$ cat config.mk
export PLATFORM = asap7
export DESIGN_NAME = vmem_port_arbiter
export DESIGN_NICKNAME = d
export VERILOG_FILES = /design/src/rtl/vmem_arb_pkg.sv /design/src/rtl/vmem_wr_buffer.sv /design/src/rtl/vmem_port_arbiter.sv
export SDC_FILE = /design/constraint.sdc
export NUM_CORES = 1
export LEC_CHECK = 0
export BUFFER_PORTS_ARGS = -buffer_cell BUFx2_ASAP7_75t_R
export CORE_MARGIN = 2
export CORE_UTILIZATION = 35
export CORNER = BC
export CTS_CLUSTER_DIAMETER = 40
export DETAILED_ROUTE_END_ITERATION = 8
export GPL_TIMING_DRIVEN = 0
export PLACE_DENSITY_LB_ADDON = 0.08
export SYNTH_ARGS = -nofsm -noshare
export SYNTH_HDL_FRONTEND = slang
export SYNTH_HIERARCHICAL = 1
export SYNTH_MINIMUM_KEEP_SIZE = 0
export SYNTH_SLANG_ARGS = --single-unit
export TNS_END_PERCENT = 30
$ cat constraint.sdc
# times in ps, capacitances in fF
create_clock -name clk -period 320 [get_ports clk]
set_clock_uncertainty 15 [all_clocks]
set_input_delay 64 -clock clk [delete_from_list [all_inputs] [get_ports clk]]
set_output_delay 64 -clock clk [all_outputs]
set_load 3 [all_outputs]
$ cat src/rtl/vmem_arb_pkg.sv
// Shared types and constants for the video-memory port arbiter and the video generator.
package vmem_arb_pkg;

    localparam int VMEM_ADDR_W = 14;
    localparam int VMEM_DATA_W = 12;

    // Palette and mode registers live in the 14'o30000 region of video memory
    localparam logic [13:0] VMEM_PAL_BASE    = 14'o30000;
    localparam int          VMEM_PAL_ENTRIES = 16;
    localparam logic [13:0] VMEM_MODE_ADDR   = 14'o30020;

    typedef enum logic [1:0] {
        IDLE    = 2'd0,
        RD_WAIT = 2'd1,
        RD_ACK  = 2'd2,
        WR_ACK  = 2'd3
    } arb_state_e;

    function automatic logic is_palette_addr(input logic [13:0] addr);
        return addr[13:4] == VMEM_PAL_BASE[13:4];
    endfunction

endpackage

$ cat src/rtl/vmem_wr_buffer.sv
// Single-entry posted write buffer; holds one CPU write until the RAM port is free.
module vmem_wr_buffer
    import vmem_arb_pkg::*;
#(
    parameter int ADDR_W = VMEM_ADDR_W,
    parameter int DATA_W = VMEM_DATA_W
) (
    input  logic              clk,
    input  logic              rst,
    input  logic              push,
    input  logic [ADDR_W-1:0] push_addr,
    input  logic [DATA_W-1:0] push_data,
    input  logic              drain,
    output logic              full,
    output logic [ADDR_W-1:0] addr,
    output logic [DATA_W-1:0] data
);

    always_ff @(posedge clk or posedge rst) begin
        if (rst) begin
            full <= 1'b0;
            addr <= '0;
            data <= '0;
        end else if (push) begin
            full <= 1'b1;
            addr <= push_addr;
            data <= push_data;
        end else if (drain) begin
            full <= 1'b0;
        end
    end

endmodule

$ cat src/rtl/vmem_port_arbiter.sv
// Shares the video RAM port: video fetch wins combinationally, CPU gets req/ack access in free cycles.
// Define VMEM_ARB_POSTED_WR_EN to add a one-entry posted write buffer.
module vmem_port_arbiter
    import vmem_arb_pkg::*;
#(
    parameter int ADDR_W = VMEM_ADDR_W,
    parameter int DATA_W = VMEM_DATA_W
) (
    input  logic              clk,
    input  logic              rst,
    input  logic              vid_req,
    input  logic [ADDR_W-1:0] vid_addr,
    output logic [DATA_W-1:0] vid_rdata,
    input  logic              cpu_req,
    input  logic              cpu_we,
    input  logic [ADDR_W-1:0] cpu_addr,
    input  logic [DATA_W-1:0] cpu_wdata,
    output logic              cpu_ack,
    output logic [DATA_W-1:0] cpu_rdata,
    output logic [ADDR_W-1:0] mem_addr,
    output logic [DATA_W-1:0] mem_wdata,
    output logic              mem_we,
    input  logic [DATA_W-1:0] mem_rdata
);

    arb_state_e        state, state_nxt;
    logic              idle;
    logic              cpu_grant;
    logic              wr_push;
    logic              buf_drain;
    logic [ADDR_W-1:0] buf_addr;
    logic [DATA_W-1:0] buf_data;
    logic              mem_we_raw;

    assign idle      = (state == IDLE);
    assign vid_rdata = mem_rdata;

`ifdef VMEM_ARB_POSTED_WR_EN
    logic buf_full;

    // Writes go to the buffer without the port; everything else waits while it is full
    assign buf_drain = buf_full && idle && !vid_req;
    assign wr_push   = idle && cpu_req && cpu_we && !buf_full;
    assign cpu_grant = idle && cpu_req && !cpu_we && !buf_full && !vid_req;

    vmem_wr_buffer #(.ADDR_W(ADDR_W), .DATA_W(DATA_W)) u_wr_buffer (
        .clk       (clk),
        .rst       (rst),
        .push      (wr_push),
        .push_addr (cpu_addr),
        .push_data (cpu_wdata),
        .drain     (buf_drain),
        .full      (buf_full),
        .addr      (buf_addr),
        .data      (buf_data)
    );
`else
    assign buf_drain = 1'b0;
    assign buf_addr  = '0;
    assign buf_data  = '0;
    assign wr_push   = 1'b0;
    assign cpu_grant = idle && cpu_req && !vid_req;
`endif

    always_ff @(posedge clk or posedge rst) begin
        if (rst) state <= IDLE;
        else     state <= state_nxt;
    end

    always_comb begin
        state_nxt = state;
        case (state)
            IDLE:    if (cpu_grant || wr_push) state_nxt = cpu_we ? WR_ACK : RD_WAIT;
            RD_WAIT: state_nxt = RD_ACK;
            RD_ACK:  state_nxt = IDLE;
            WR_ACK:  state_nxt = IDLE;
            default: state_nxt = IDLE;
        endcase
    end

    always_comb begin
        mem_addr   = vid_addr;
        mem_wdata  = cpu_wdata;
        mem_we_raw = 1'b0;
        cpu_ack    = (state == RD_ACK) || (state == WR_ACK);
        if (buf_drain) begin
            mem_addr   = buf_addr;
            mem_wdata  = buf_data;
            mem_we_raw = 1'b1;
        end else if (cpu_grant) begin
            mem_addr   = cpu_addr;
            mem_wdata  = cpu_wdata;
            mem_we_raw = cpu_we;
        end
    end

    // Keep the RAM from being strobed while reset is asserted
    assign mem_we = mem_we_raw && !rst;

    // RAM output in RD_WAIT still belongs to the CPU address, even if video took the port
    always_ff @(posedge clk or posedge rst) begin
        if (rst)                    cpu_rdata <= '0;
        else if (state == RD_WAIT)  cpu_rdata <= mem_rdata;
    end

endmodule

$ cat asap7_excerpts/config.mk
# From asap7/config.mk (excerpt)
# The design's config.mk overrides what is set with ?=.
export DONT_USE_CELLS          = *x1p*_ASAP7* *xp*_ASAP7*
export DONT_USE_CELLS          += SDF* ICG*
export PLACE_DENSITY ?= 0.60
export MIN_ROUTING_LAYER       ?= M2
export MIN_CLK_ROUTING_LAYER   ?= M4
export MAX_ROUTING_LAYER       ?= M7
$ cat asap7_excerpts/tech.lef
# From asap7/lef/asap7_tech_1x_201209.lef (excerpt)
LAYER M2
  TYPE ROUTING ;
  DIRECTION HORIZONTAL ;
  WIDTH 0.018 ;
  PITCH 0.045 0.036 ;
END M2
LAYER M3
  TYPE ROUTING ;
  DIRECTION VERTICAL ;
  PITCH 0.036 ;
  WIDTH 0.018 ;
END M3
LAYER M4
  TYPE ROUTING ;
  DIRECTION HORIZONTAL ;
  PITCH 0.048 ;
  WIDTH 0.024 ;
END M4
LAYER M5
  TYPE ROUTING ;
  DIRECTION VERTICAL ;
  PITCH 0.048 ;
  WIDTH 0.024 ;
END M5
LAYER M6
  TYPE ROUTING ;
  DIRECTION HORIZONTAL ;
  PITCH 0.064 ;
  WIDTH 0.032 ;
END M6
LAYER M7
  TYPE ROUTING ;
  DIRECTION VERTICAL ;
  PITCH 0.064 ;
  WIDTH 0.032 ;
  TYPE ROUTING ;
  DIRECTION VERTICAL ;
END M7
# From asap7/lef/asap7sc7p5t_28_R_1x_220121a.lef (excerpt)
SITE asap7sc7p5t
  CLASS CORE ;
  SIZE 0.054 BY 0.270 ;
END asap7sc7p5t
$ cat asap7_excerpts/setRC.tcl
# From asap7/setRC.tcl (excerpt)
# kohm/um and fF/um, for estimates until the routed wires are extracted.
set_layer_rc -layer M2 -resistance 4.62311E-02 -capacitance 1.84542E-01
set_layer_rc -layer M3 -resistance 3.63251E-02 -capacitance 1.53955E-01
set_layer_rc -layer M4 -resistance 2.03083E-02 -capacitance 1.89434E-01
set_layer_rc -layer M5 -resistance 1.93005E-02 -capacitance 1.71593E-01
set_layer_rc -layer M6 -resistance 1.18619E-02 -capacitance 1.76146E-01
set_layer_rc -layer M7 -resistance 1.25311E-02 -capacitance 1.47030E-01
set_wire_rc -signal -resistance 3.23151E-02 -capacitance 1.73323E-01
set_wire_rc -clock -resistance 5.13971E-02 -capacitance 1.44549E-01
$ cat asap7_excerpts/cells.lib
/* Parts of the Liberty data used for synthesis and timing (excerpt, values as in the source).
   Cells: for some kinds of gate, the type with the most total area after synthesis of run 1. Some
   cells of the worst setup path after layout of run 1 are included. Some of that path's arcs have
   their delay table, with only the index points near the path's slews and loads. Further tables are
   examples, with their first few index points only. All files have the units and conditions of the
   first. Everything else is left out. */
/* asap7/lib/NLDM/asap7sc7p5t_AO_RVT_FF_nldm_211120.lib.gz */
library (asap7sc7p5t_AO_RVT_FF_nldm_211120) {
  delay_model : table_lookup;
  capacitive_load_unit (1,ff);
  leakage_power_unit : "1pW";
  time_unit : "1ps";
  voltage_unit : "1V";
  nom_temperature : 0;
  nom_voltage : 0.77;
  operating_conditions (PVT_0P77V_0C) {
    process : 1;
    temperature : 0;
    voltage : 0.77;
  }
  lu_table_template (delay_template_7x7_x1) {
    variable_1 : input_net_transition;
    variable_2 : total_output_net_capacitance;
  }
  cell (AO21x2_ASAP7_75t_R) {
    area : 0.10206;
    pin (Y) {
      direction : output;
      function : "(A1 * A2) + (B)";
      timing () {
        related_pin : "A2";
        timing_sense : positive_unate;
        timing_type : combinational;
        cell_fall (delay_template_7x7_x1) {
          index_1 ("5, 10, 20");
          index_2 ("1.44, 2.88");
          values ( \
            "16.7343, 19.2061", \
            "18.0613, 20.5338", \
            "21.1075, 23.5467" \
          );
        }
      }
    }
    pin (A1) {
      direction : input;
      capacitance : 0.619635;
    }
    pin (A2) {
      direction : input;
      capacitance : 0.635558;
    }
    pin (B) {
      direction : input;
      capacitance : 0.635811;
    }
  }
}
/* asap7/lib/NLDM/asap7sc7p5t_INVBUF_RVT_FF_nldm_220122.lib.gz */
library (asap7sc7p5t_INVBUF_RVT_FF_nldm_211120) {
  lu_table_template (delay_template_7x7_x1) {
    variable_1 : input_net_transition;
    variable_2 : total_output_net_capacitance;
  }
  power_lut_template (power_template_7x7_x1) {
    variable_1 : input_transition_time;
    variable_2 : total_output_net_capacitance;
  }
  cell (BUFx2_ASAP7_75t_R) {
    area : 0.0729;
    leakage_power () {
      value : 86.9786;
    }
    pin (Y) {
      direction : output;
      function : "A";
      timing () {
        related_pin : "A";
        timing_sense : positive_unate;
        timing_type : combinational;
        cell_fall (delay_template_7x7_x1) {
          index_1 ("5, 10");
          index_2 ("2.88, 5.76, 11.52");
          values ( \
            "15.6055, 19.421, 26.363", \
            "17.2451, 21.0313, 27.9712" \
          );
        }
      }
      internal_power () {
        related_pin : "A";
        rise_power (power_template_7x7_x1) {
          index_1 ("5, 10");
          index_2 ("1.44, 2.88, 5.76");
          values ( \
            "0.225307, 0.235589, 0.246502", \
            "0.218563, 0.227516, 0.237905" \
          );
        }
      }
    }
    pin (A) {
      direction : input;
      capacitance : 0.577042;
    }
  }
  cell (BUFx6f_ASAP7_75t_R) {
    area : 0.1458;
    pin (Y) {
      direction : output;
      function : "A";
      timing () {
        related_pin : "A";
        timing_sense : positive_unate;
        timing_type : combinational;
        cell_fall (delay_template_7x7_x1) {
          index_1 ("20, 40, 80");
          index_2 ("2.88, 5.76, 11.52");
          values ( \
            "16.4406, 18.0847, 20.795", \
            "20.8547, 22.59, 25.426", \
            "27.0463, 28.9333, 31.9833" \
          );
        }
      }
    }
    pin (A) {
      direction : input;
      capacitance : 1.33316;
    }
  }
  cell (INVx1_ASAP7_75t_R) {
    area : 0.04374;
    pin (Y) {
      direction : output;
      function : "!A";
      timing () {
        related_pin : "A";
        timing_sense : negative_unate;
        timing_type : combinational;
        cell_fall (delay_template_7x7_x1) {
          index_1 ("20, 40");
          index_2 ("0.72, 1.44, 2.88");
          values ( \
            "7.4414, 10.1602, 14.3589", \
            "9.35102, 13.0167, 18.6943" \
          );
        }
      }
    }
    pin (A) {
      direction : input;
      capacitance : 0.683716;
    }
  }
}
/* asap7/lib/NLDM/asap7sc7p5t_OA_RVT_FF_nldm_211120.lib.gz */
library (asap7sc7p5t_OA_RVT_FF_nldm_211120) {
  cell (OA21x2_ASAP7_75t_R) {
    area : 0.10206;
    leakage_power () {
      value : 118.393;
    }
    pin (Y) {
      direction : output;
      function : "(A1 * B) + (A2 * B)";
    }
    pin (A1) {
      direction : input;
      capacitance : 0.618357;
    }
    pin (A2) {
      direction : input;
      capacitance : 0.64849;
    }
    pin (B) {
      direction : input;
      capacitance : 0.636321;
    }
  }
}
/* asap7/lib/NLDM/asap7sc7p5t_SIMPLE_RVT_FF_nldm_211120.lib.gz */
library (asap7sc7p5t_SIMPLE_RVT_FF_nldm_250407) {
  lu_table_template (delay_template_7x7) {
    variable_1 : input_net_transition;
    variable_2 : total_output_net_capacitance;
  }
  cell (AND4x1_ASAP7_75t_R) {
    area : 0.10206;
    cell_leakage_power : 60.849;
    leakage_power () {
      value : 60.849;
    }
    pin (Y) {
      direction : output;
      function : "(A * B * C * D)";
    }
    pin (A) {
      direction : input;
      capacitance : 0.65759;
    }
    pin (B) {
      direction : input;
      capacitance : 0.613859;
    }
    pin (C) {
      direction : input;
      capacitance : 0.612111;
    }
    pin (D) {
      direction : input;
      capacitance : 0.630056;
    }
  }
  cell (OR3x1_ASAP7_75t_R) {
    area : 0.08748;
    cell_leakage_power : 72.8067;
    leakage_power () {
      value : 72.8067;
    }
    pin (Y) {
      direction : output;
      function : "(A) + (B) + (C)";
    }
    pin (A) {
      direction : input;
      capacitance : 0.653695;
    }
    pin (B) {
      direction : input;
      capacitance : 0.613187;
    }
    pin (C) {
      direction : input;
      capacitance : 0.646268;
    }
  }
  cell (OR4x2_ASAP7_75t_R) {
    area : 0.11664;
    pin (Y) {
      direction : output;
      function : "(A) + (B) + (C) + (D)";
      timing () {
        related_pin : "A";
        timing_sense : positive_unate;
        timing_type : combinational;
        cell_fall (delay_template_7x7) {
          index_1 ("10, 20");
          index_2 ("2.88, 5.76");
          values ( \
            "32.2239, 37.4677", \
            "34.8224, 40.0703" \
          );
        }
      }
    }
    pin (A) {
      direction : input;
      capacitance : 0.656953;
    }
    pin (B) {
      direction : input;
      capacitance : 0.61397;
    }
    pin (C) {
      direction : input;
      capacitance : 0.611683;
    }
    pin (D) {
      direction : input;
      capacitance : 0.629715;
    }
  }
}
/* asap7/lib/NLDM/asap7sc7p5t_SEQ_RVT_FF_nldm_220123.lib */
library (asap7sc7p5t_SEQ_RVT_FF_nldm_220123) {
  lu_table_template (delay_template_7x7) {
    variable_1 : input_net_transition;
    variable_2 : total_output_net_capacitance;
  }
  power_lut_template (passive_power_template_7x1) {
    variable_1 : input_transition_time;
  }
  cell (DFFASRHQNx1_ASAP7_75t_R) {
    area : 0.37908;
    leakage_power () {
      value : 190.671;
    }
    pin (QN) {
      direction : output;
      function : "IQN";
      timing () {
        related_pin : "CLK";
        timing_sense : non_unate;
        timing_type : rising_edge;
        cell_rise (delay_template_7x7) {
          index_1 ("10, 20, 40");
          index_2 ("1.44, 2.88, 5.76, 11.52");
          values ( \
            "42.001, 47.8334, 57.5094, 74.0094", \
            "44.7092, 50.5411, 60.2201, 76.7139", \
            "48.6359, 54.4694, 64.1477, 80.6348" \
          );
        }
      }
    }
    pin (CLK) {
      direction : input;
      capacitance : 0.503152;
      internal_power () {
        when : "(!D * !RESETN * !SETN * !QN)";
        rise_power (passive_power_template_7x1) {
          index_1 ("5, 10, 20");
          values ( \
            "0.3345, 0.32966, 0.324972" \
          );
        }
      }
    }
    pin (D) {
      direction : input;
      capacitance : 0.623429;
    }
    pin (RESETN) {
      direction : input;
      capacitance : 0.802909;
    }
    pin (SETN) {
      direction : input;
      capacitance : 1.16446;
    }
    ff (IQN,IQNN) {
      clear : "!SETN";
      clocked_on : "CLK";
      next_state : "!D";
      preset : "!RESETN";
    }
  }
}
* Cells and area after synthesis of run 1, for the excerpt's cell types
** Cells by type
- DFFASRHQNx1 :: number 14, area of all instances 5.307 µm²
- BUFx2 :: number 29, area of all instances 2.114 µm²
- AND4x1 :: number 14, area of all instances 1.429 µm²
- OA21x2 :: number 13, area of all instances 1.327 µm²
- OR3x1 :: number 12, area of all instances 1.050 µm²
- AO21x2 :: number 9, area of all instances 0.919 µm²
- INVx1 :: number 17, area of all instances 0.744 µm²
- BUFx6f :: number 1, area of all instances 0.146 µm²
- OR4x2 :: number 1, area of all instances 0.117 µm²
- types not in the excerpt (7) :: number 12, area of all instances 1.050 µm²
- all cells :: number 122, area of all instances 14.201 µm²

* Worst setup path after layout of run 1, arc by arc
Loads are pin plus wire capacitance. Wire resistance can move a delay away from a plain table lookup.
** Launch
- Path type :: flip-flop to output port
- Clock arrival at the launching flip-flop :: 31.1 ps
** Arcs
- DFFASRHQNx1 :: timing arc CLK to QN, transitions rise to rise, wire delay to the input 0.0 ps, slew at the input 19.2 ps, load 4.37 fF, cell delay 55.1 ps
- INVx1 :: timing arc A to Y, transitions rise to fall, wire delay to the input 0.6 ps, slew at the input 37.6 ps, load 1.99 fF, cell delay 14.7 ps
- OR4x2 :: timing arc A to Y, transitions fall to fall, wire delay to the input 0.1 ps, slew at the input 18.9 ps, load 5.19 fF, cell delay 38.5 ps
- BUFx6f :: timing arc A to Y, transitions fall to fall, wire delay to the input 0.3 ps, slew at the input 22.7 ps, load 7.65 fF, cell delay 19.4 ps
- AO21x2 :: timing arc A2 to Y, transitions fall to fall, wire delay to the input 0.8 ps, slew at the input 11.0 ps, load 0.79 fF, cell delay 17.2 ps
- BUFx2 :: timing arc A to Y, transitions fall to fall, wire delay to the input 0.1 ps, slew at the input 6.5 ps, load 3.35 fF, cell delay 16.5 ps
** End of the path
- Data arrival time :: 194.7 ps
- Required time :: 241.0 ps
- Slack :: 46.3 ps

==> results of run 1 <==
==> worst max-delay path: cells and delay by family (launching register included) <==
family                 cells  cell delay (ps)
buffers and inverters      3               51
and+or+nand+nor            1               39
DFF                        1               55
AOI/OAI and AO/OA          1               17
==> registers in the layout, indices dropped and copies added (netlist names) <==
register	cells
state	2
cpu_rdata	12
==> cells by family after synthesis <==
family	after synthesis	synth area share
other	1	0.00308
buffers and inverters	49	0.223
AO/OA/AOI/OAI	27	0.189
flip-flops	14	0.374
AND/OR/NAND/NOR	31	0.211
==> power groups by stage <==
stage                     logic, mW  clock network (mW)  registers [mW]
after floorplan              0.0882                   0          0.0888
after global placement        0.140                   0          0.0893
after detailed placement      0.141                   0          0.0894
after CTS                     0.141              0.0496          0.0876
after global routing          0.146              0.0514          0.0882
final                         0.139              0.0484          0.0875
==> cell usage after synthesis <==
cell type,number
AND3x1,2
INVx3,1
OR4x2,1
AND4x1,14
INVx1,17
AO21x2,9
BUFx6f,1
OR3x1,12
AO21x1,5
BUFx2,29
DFFASRHQNx1,14
AND2x2,1
TIEHIx1,1
AND2x4,1
OA21x2,13
BUFx3,1
==> worst min path at each step <==
| stage | start | to | slack (ps) | cells after the start |
|---|---|---|---|---|
| after floorplan | state[1] | state[1] | 38 | 1 |
| after global placement | cpu_rdata[0] | cpu_rdata[0] | 34 | 2 |
| after detailed placement | cpu_rdata[3] | cpu_rdata[3] | 34 | 2 |
| after CTS | cpu_rdata[3] | cpu_rdata[3] | 34 | 2 |
| after global routing | cpu_rdata[7] | cpu_rdata[7] | 36 | 2 |
| final | rst | cpu_rdata[0] | 34 | 2 |
==> area by class of cell <==
type	count	area share
repair buffers	96	0.299
inverters	18	0.0348
clock buffers	4	0.0168
flip-flops and latches	14	0.226
plain buffers	31	0.100
well taps	44	0.0547
tie cells	14	0.0261
multi-input cells	58	0.243
==> per-layer routing <==
metal / global-route usage / up-vias
M1: - / 598
M5: 0.0508 / 0
M6: 0 / 0
M7: 0 / -
M4: 0.0506 / 65
M3: 0.107 / 148
M2: 0.0944 / 709
==> stage by stage <==
step | instance area (sq um) | hold slack [ps] | utilization | cells
2_1_floorplan | 14.8 | 37.6 | - | 135
3_3_place_gp | 23.1 | 33.7 | 0.620 | 275
3_5_place_dp | 23.1 | 33.8 | 0.620 | 275
4_1_cts | 23.4 | 34.1 | 0.630 | 279
5_1_grt | 23.4 | 35.5 | 0.630 | 279
6_report | 23.4 | 33.7 | 0.630 | 279
==> flow_summary.yaml, run 1 <==
run_status:
  status: "complete, no violations"
global_route:
  grt_max_degree: 16
  grt_pass1_wl_um: 827
  grt_pass1_vias: 1592
  grt.overflow.total: 0
  grt_usage: 0.0604
setup_path:
  cp-endpoint: "mem_addr[7]"
  r2r_end: "cpu_rdata[4]"
  rr_worst_depth: 4
  endpoint_kind: "output port"
  crit_type: "reg -> out"
  crit_start: "state[0]"
  reg2reg_slack_ps: 155
  path_max_fanout: 10
  r2r-start: "state[0]"
  cp_slowest_stage_delay_ps: 55
  path_cells: "INVx1 > OR4x2 > BUFx6f > AO21x2 > BUFx2"
  worstPathRequired_ps: 241
  cpMaxStageDelayCell: "DFFASRHQNx1"
  worstPathArrival_ps: 195
  critPathLaunchType: "register"
die:
  die-area_sq_um: 108
  die_height_um: 10.4
  ioPinCount: 109
  initial_core_util: 0.382
  fp-row-count: 22
  fp.coreArea_sq_um: 37.2
  die_w_um: 10.4
power_and_ir_drop:
  p_per_area_nw_per_um2: 11700
  p_int_uw: 177
  p_total_uw: 275
  leakagePower_nw: 12.2
  power_frac_comb: 0.506
  ir_drop_uv: 2580
  seq_power_share: 0.318
  p_switching_uw: 97.8
  switching_share: 0.355
  p_clk_frac: 0.176
final_layout:
  seq_area_sq_um: 5.31
  multi_input_area_sq_um: 5.69
  diodes: 0
  syn_to_final_growth_pct: 65.1
  final_cell_mix: "BUFx2 (128), INVx1 (17), AND4x1 (14), DFFASRHQNx1 (14), TIEHIx1 (14)"
  nets: 293
  fillCellCount: 217
  final_common_cell: "BUFx2"
  final_layout_size_suffix_gt1_frac: 0.668
placement:
  place_ws_ps: 59.5
  place_hpwl_um: 483
  port_buffers: 96
  gp_congestion: 0.517
clock_network:
  post_cts.repair.setup_buffers: 0
  numCtsBuffers: 3
  cts_tree: "done"
  htreeDepth: 1
  cts_resized: 0
  hold_buffers: 0
  clkLatencyLatePin_ps: 31
  numClockSinks: 14
  cts_root_buf: "BUFx2"
  clockBufferDepth: 2
  cts.clk_slew.worst_paths_ps: 19
routing:
  drt_iter0_markers: 26
  first_pass_iters: 2
  dr_wl_m3_um: 225
  wl_m2_um: 161
  ant_nets: 0
  wire_per_inst_um: 1.95
  routed.top_layer: "M5"
  viasPerCell: 5.45
  route.vias.total: 1520
  drc: 0
  dr_wl_m4_um: 80
  wl_um: 543
timing:
  rsz0062_at_grt: "no"
  relSlewSlack: 0.712
  worst_slew_pin_slew_ps: 92.0
  setup_viol: 0
  slew_viol_final: 0
  setup_slack_ps: 46.3
  final-hold-violation-count: 0
  fmax_mhz: 3650
  tns_ps: 0
  timing.final.crit_share: 0.855
  min_period_ps: 274
synth:
  syn_inst: 122
  yosys_warnings: 32
  ys_seq_area_frac: 0.374
  yosys-top-cells-area: "DFFASRHQNx1 (37%), BUFx2 (15%), AND4x1 (10%)"
  yosys_register_bits: 14
  avgSynthCellArea_sq_um: 0.116
  ys_types: 16
  syn_area_sq_um: 14.2
  post-synth-top-area-fraction: 0.374
  synthDominantAreaCellType: "DFFASRHQNx1"
job:
  maxCapViolCount: 0
min_path:
  hold_class: "in -> async"
Note: power is estimated with default switching activity, not from simulation.
==> inputs of run 2 (changes only) <==
CTS_CLUSTER_DIAMETER = 5   (was 40)
PLACE_DENSITY = 0.79   (was not set)
PLACE_DENSITY_LB_ADDON = not set   (was 0.08)
==> flow_summary.yaml, run 2 (synthesized netlist as in run 1, its figures left out) <==
run_status:
  status: "complete, no violations"
timing:
  min_period_ps: 271
  relSlewSlack: 0.716
  worst_slew_pin_slew_ps: 91.0
  timing.final.crit_share: 0.846
  rsz0062_at_grt: "no"
  final-hold-violation-count: 0
  setup_viol: 0
  slew_viol_final: 0
  fmax_mhz: 3690
  tns_ps: 0
die:
  ioPinCount: 109
  initial_core_util: 0.382
  die_w_um: 10.4
  fp-row-count: 22
  die-area_sq_um: 108
  fp.coreArea_sq_um: 37.2
  die_height_um: 10.4
min_path:
  hold_class: "reg -> reg"
setup_path:
  worstPathArrival_ps: 192
  cpMaxStageDelayCell: "DFFASRHQNx1"
  critPathLaunchType: "register"
  cp_slowest_stage_delay_ps: 54
  endpoint_kind: "output port"
  path_max_fanout: 10
  crit_type: "reg -> out"
  worstPathRequired_ps: 241
  path_cells: "INVx1 > OR4x2 > BUFx6f > AO21x2 > BUFx2"
clock_network:
  cts.clk_slew.worst_paths_ps: 18
  cts_tree: "done"
  post_cts.repair.setup_buffers: 0
  numClockSinks: 14
  cts_root_buf: "BUFx2"
  numCtsBuffers: 3
  hold_buffers: 0
  htreeDepth: 1
  clkLatencyLatePin_ps: 30
  cts_resized: 0
  clockBufferDepth: 2
global_route:
  grt_pass1_vias: 1445
  grt_max_degree: 16
  grt_usage: 0.0562
  grt.overflow.total: 0
  grt_pass1_wl_um: 774
power_and_ir_drop:
  power_frac_comb: 0.508
  switching_share: 0.353
  p_clk_frac: 0.173
  seq_power_share: 0.319
  p_switching_uw: 96.6
  ir_drop_uv: 3280
  p_total_uw: 274
  p_int_uw: 177
  p_per_area_nw_per_um2: 11700
  leakagePower_nw: 12.2
routing:
  viasPerCell: 5.29
  dr_wl_m4_um: 133
  wl_m2_um: 182
  drc: 0
  wire_per_inst_um: 1.87
  route.vias.total: 1477
  drt_iter0_markers: 11
  wl_um: 521
  ant_nets: 0
  first_pass_iters: 2
  dr_wl_m3_um: 170
placement:
  port_buffers: 96
  gp_congestion: 0.539
  place_hpwl_um: 468
  placed_cell_area_sq_um: 23.1
final_layout:
  fin_area_sq_um: 23.4
  largest-register: "cpu_rdata"
  largestRegisters: "cpu_rdata x12, state x2"
  fillCellCount: 201
  nets: 293
  multi_input_area_sq_um: 5.69
  syn_to_final_growth_pct: 65.1
  final_cell_mix: "BUFx2 (128), INVx1 (17), AND4x1 (14), DFFASRHQNx1 (14), TIEHIx1 (14)"
  final_common_cell: "BUFx2"
  fin_util: 0.630
  seq_area_sq_um: 5.31
  final_layout_size_suffix_gt1_frac: 0.668
  diodes: 0
  largest_reg_flops: 12
job:
  maxCapViolCount: 0
[run 2: metrics by stage]
stage                     setup WS (ps)  hold WS, ps  std cells
after global placement             60.1         33.6        275
after global routing               42.3         34.9        279
after floorplan                    97.7         37.6        135
final                              49.2         34.0        279
after detailed placement           59.4         33.8        275
after CTS                          47.5         34.0        279
[run 2: power by group through the flow]
stage | Sequential, mW | Clock [mW] | Combinational, mW
3_5_place_dp | 0.0894 | 0 | 0.140
3_3_place_gp | 0.0891 | 0 | 0.140
2_1_floorplan | 0.0888 | 0 | 0.0882
6_report | 0.0875 | 0.0473 | 0.139
4_1_cts | 0.0876 | 0.0483 | 0.141
5_1_grt | 0.0882 | 0.0493 | 0.146
[run 2: routing by layer]
layer	GRT usage	share of wire	vias up
M7	0	0	-
M6	0	0	0
M5	0.0220	0.065	0
M4	0.0805	0.26	37
M3	0.0793	0.33	151
M2	0.103	0.35	691
M1	-	-	598
[run 2: final timing paths]
check	startpoint	to	slack, ps	cells past startpoint
min in group asynchronous	rst	cpu_rdata[1]	35	2
min	cpu_rdata[5]	cpu_rdata[5]	34	2
min reg2reg	cpu_rdata[5]	cpu_rdata[5]	34	2
max in group asynchronous	rst	cpu_rdata[5]	237	2
max reg2reg	state[0]	cpu_rdata[5]	157	4
max	state[0]	mem_addr[2]	49	5
[run 2: final cells by class]
cell class                      count  share of cell area
Timing Repair Buffer               96               0.299
Inverter                           18              0.0348
Sequential cell                    14               0.226
Tie cell                           14              0.0261
Tap cell                           44              0.0547
Multi-Input combinational cell     58               0.243
Clock buffer                        4              0.0168
Buffer                             31               0.100
[run 2: critical path: cells and delay by family (launching register included)]
family / cells / cell delay (ps)
simple gates: 1 / 38
flops: 1 / 54
compound gates: 1 / 17
buf+inv: 3 / 51
==> inputs of run 3 (changes only) <==
ABC_AREA = 1   (was not set)
PLACE_DENSITY = 0.77   (was 0.79)
clock period = 245 ps   (was 320 ps; I/O delays follow)
==> flow_summary.yaml, run 3 <==
final_layout:
  largest_reg_flops: 12
  fin_util: 0.571
  largest-register: "cpu_rdata"
  largestRegisters: "cpu_rdata x12, state x2"
  final_cell_mix: "BUFx2 (123), NOR2x1 (26), AOI21x1 (26)"
  final_layout_size_suffix_gt1_frac: 0.553
  syn_to_final_growth_pct: 55.0
  diodes: 0
  nets: 311
  final_common_cell: "BUFx2"
die:
  die_height_um: 11.0
  fp-row-count: 25
  fp.coreArea_sq_um: 47.0
  initial_core_util: 0.369
  die-area_sq_um: 122
  die_w_um: 11.0
  ioPinCount: 109
clock_network:
  hold_buffers: 0
  cts.clk_slew.worst_paths_ps: 19
  clockBufferDepth: 2
  cts_root_buf: "BUFx2"
  cts_tree: "done"
  clkLatencyLatePin_ps: 30
  htreeDepth: 1
  numCtsBuffers: 3
  numClockSinks: 14
  cts_resized: 0
setup_path:
  crit_start: "state[1]"
  rr_worst_depth: 5
  cp-endpoint: "mem_addr[7]"
  reg2reg_slack_ps: 76
  worstPathRequired_ps: 181
  crit_type: "reg -> out"
  r2r_end: "cpu_rdata[0]"
  endpoint_kind: "output port"
  r2r-start: "state[1]"
  critPathLaunchType: "register"
  worstPathArrival_ps: 171
  path_max_fanout: 10
global_route:
  grt_pass1_wl_um: 815
  grt_pass1_vias: 1624
  grt_usage: 0.0527
  grt.overflow.total: 0
  grt_max_degree: 16
timing:
  setup_viol: 0
  rsz0062_at_grt: "no"
  slew_viol_final: 0
  relSlewSlack: 0.719
  fmax_mhz: 4250
  worst_slew_pin_slew_ps: 90.1
  setup_slack_ps: 9.87
  final-hold-violation-count: 0
  timing.final.crit_share: 0.960
  tns_ps: 0
  min_period_ps: 235
power_and_ir_drop:
  switching_share: 0.403
  leakagePower_nw: 12.9
  p_clk_frac: 0.165
  power_frac_comb: 0.503
  p_int_uw: 222
  p_switching_uw: 150
  p_per_area_nw_per_um2: 13900
  ir_drop_uv: 3550
  seq_power_share: 0.332
  p_total_uw: 373
synth:
  synthDominantAreaCellType: "DFFASRHQNx1"
  ys_seq_area_frac: 0.306
  ys_top_cells_by_count: "AOI21x1 (26), NOR2x1 (26), BUFx2 (24)"
  ys_async_sr_fraction: 1.00
  yosys_warnings: 32
  post-synth-top-area-fraction: 0.306
  avgSynthCellArea_sq_um: 0.126
  ys_types: 16
  syn_inst: 138
  yosys_register_bits: 14
  syn_area_sq_um: 17.3
  yosys-top-cells-area: "DFFASRHQNx1 (31%), AOI21x1 (17%), NOR2x1 (13%)"
  synthFlopType: "DFFASRHQNx1"
routing:
  viasPerCell: 5.07
  dr_wl_m3_um: 232
  drc: 0
  first_pass_iters: 2
  dr_wl_m4_um: 61
  routed.top_layer: "M5"
  wl_um: 528
  wire_per_inst_um: 1.74
  route.vias.total: 1535
  wl_m2_um: 147
  drt_iter0_markers: 10
  ant_nets: 0
min_path:
  hold_class: "in -> reg"
placement:
  gp_congestion: 0.529
  place_hpwl_um: 485
  port_buffers: 96
  place_ws_ps: 15.7
job:
  maxCapViolCount: 0
run_status:
  status: "complete, no violations"
## run 3: cell types whose count changed in the layout (fill, tap and decap cells not counted), moves of 2 or more
cell,delta
AO21x2,-9
AO21x1,-5
AND3x1,-2
NOR2x1,+26
AND4x1,-14
NOR2x2,+2
BUFx3,+3
AOI21x1,+26
OA21x2,-13
NOR3x1,+14
BUFx2,-5
BUFx4f,+3
OR3x1,-12
NAND2x2,+3
## run 3: per-stage QoR
stage	instance area, sq um	hold slack [ps]	std cells
after floorplan	17.9	23.0	151
after CTS	27.0	13.7	304
after global placement	26.4	24.0	297
after detailed placement	26.4	24.4	297
final	26.9	14.0	303
after global routing	26.9	13.0	303
## run 3: worst max-delay path, cell delays in order, from the launching register on
cell and delay (ps):
DFFASRHQNx1 51, NAND2x2 20, BUFx6f 22, NOR3x1 18, NOR2x2 8, BUFx2 17
## run 3: repair_timing
action,CTS,global route
setup buffers,3,0
cloned,0,0
pin swaps,1,1
hold endpoints to repair,0,0
setup endpoints to repair,10,3
## run 3: final cells by class
cell class	instances	area (sq um)
Buffer	29	2.33
Multi-Input combinational cell	75	8.66
Inverter	18	0.846
Tap cell	50	1.46
Tie cell	14	0.612
Clock buffer	4	0.394
Sequential cell	14	5.31
Timing Repair Buffer	99	7.26
Fill cell	280	20.1
## run 3: cells by family (layout without fill, tap and decap cells)
logic type,after synthesis,count (layout),synth area share
DFF,14,14,0.306
AOI/OAI and AO/OA,27,27,0.182
buffers and inverters,48,150,0.192
and+or+nand+nor,48,48,0.318
other,1,14,0.00252
## run 3: worst min path at each step
stage / slack (ps) / start / to / cells after the start
after detailed placement: 24 / cpu_rdata[5] / cpu_rdata[5] / 1
after floorplan: 23 / cpu_rdata[0] / cpu_rdata[0] / 1
after CTS: 14 / mem_rdata[10] / cpu_rdata[10] / 3
final: 14 / mem_rdata[10] / cpu_rdata[10] / 3
after global placement: 24 / cpu_rdata[0] / cpu_rdata[0] / 1
after global routing: 13 / mem_rdata[11] / cpu_rdata[11] / 3
## run 3: power by group through the flow
stage / Clock [mW] / Combinational, mW / Sequential [mW]
6_report: 0.0616 / 0.187 / 0.124
3_5_place_dp: 0 / 0.189 / 0.127
4_1_cts: 0.0626 / 0.193 / 0.124
3_3_place_gp: 0 / 0.187 / 0.127
2_1_floorplan: 0 / 0.118 / 0.125
5_1_grt: 0.0655 / 0.197 / 0.125
## run 3: metal layers
metal  track usage  up-vias
M1               -      621
M2          0.0769      717
M3           0.103      124
M4          0.0342       73
M5          0.0466        0
M6               0        0
M7               0        -
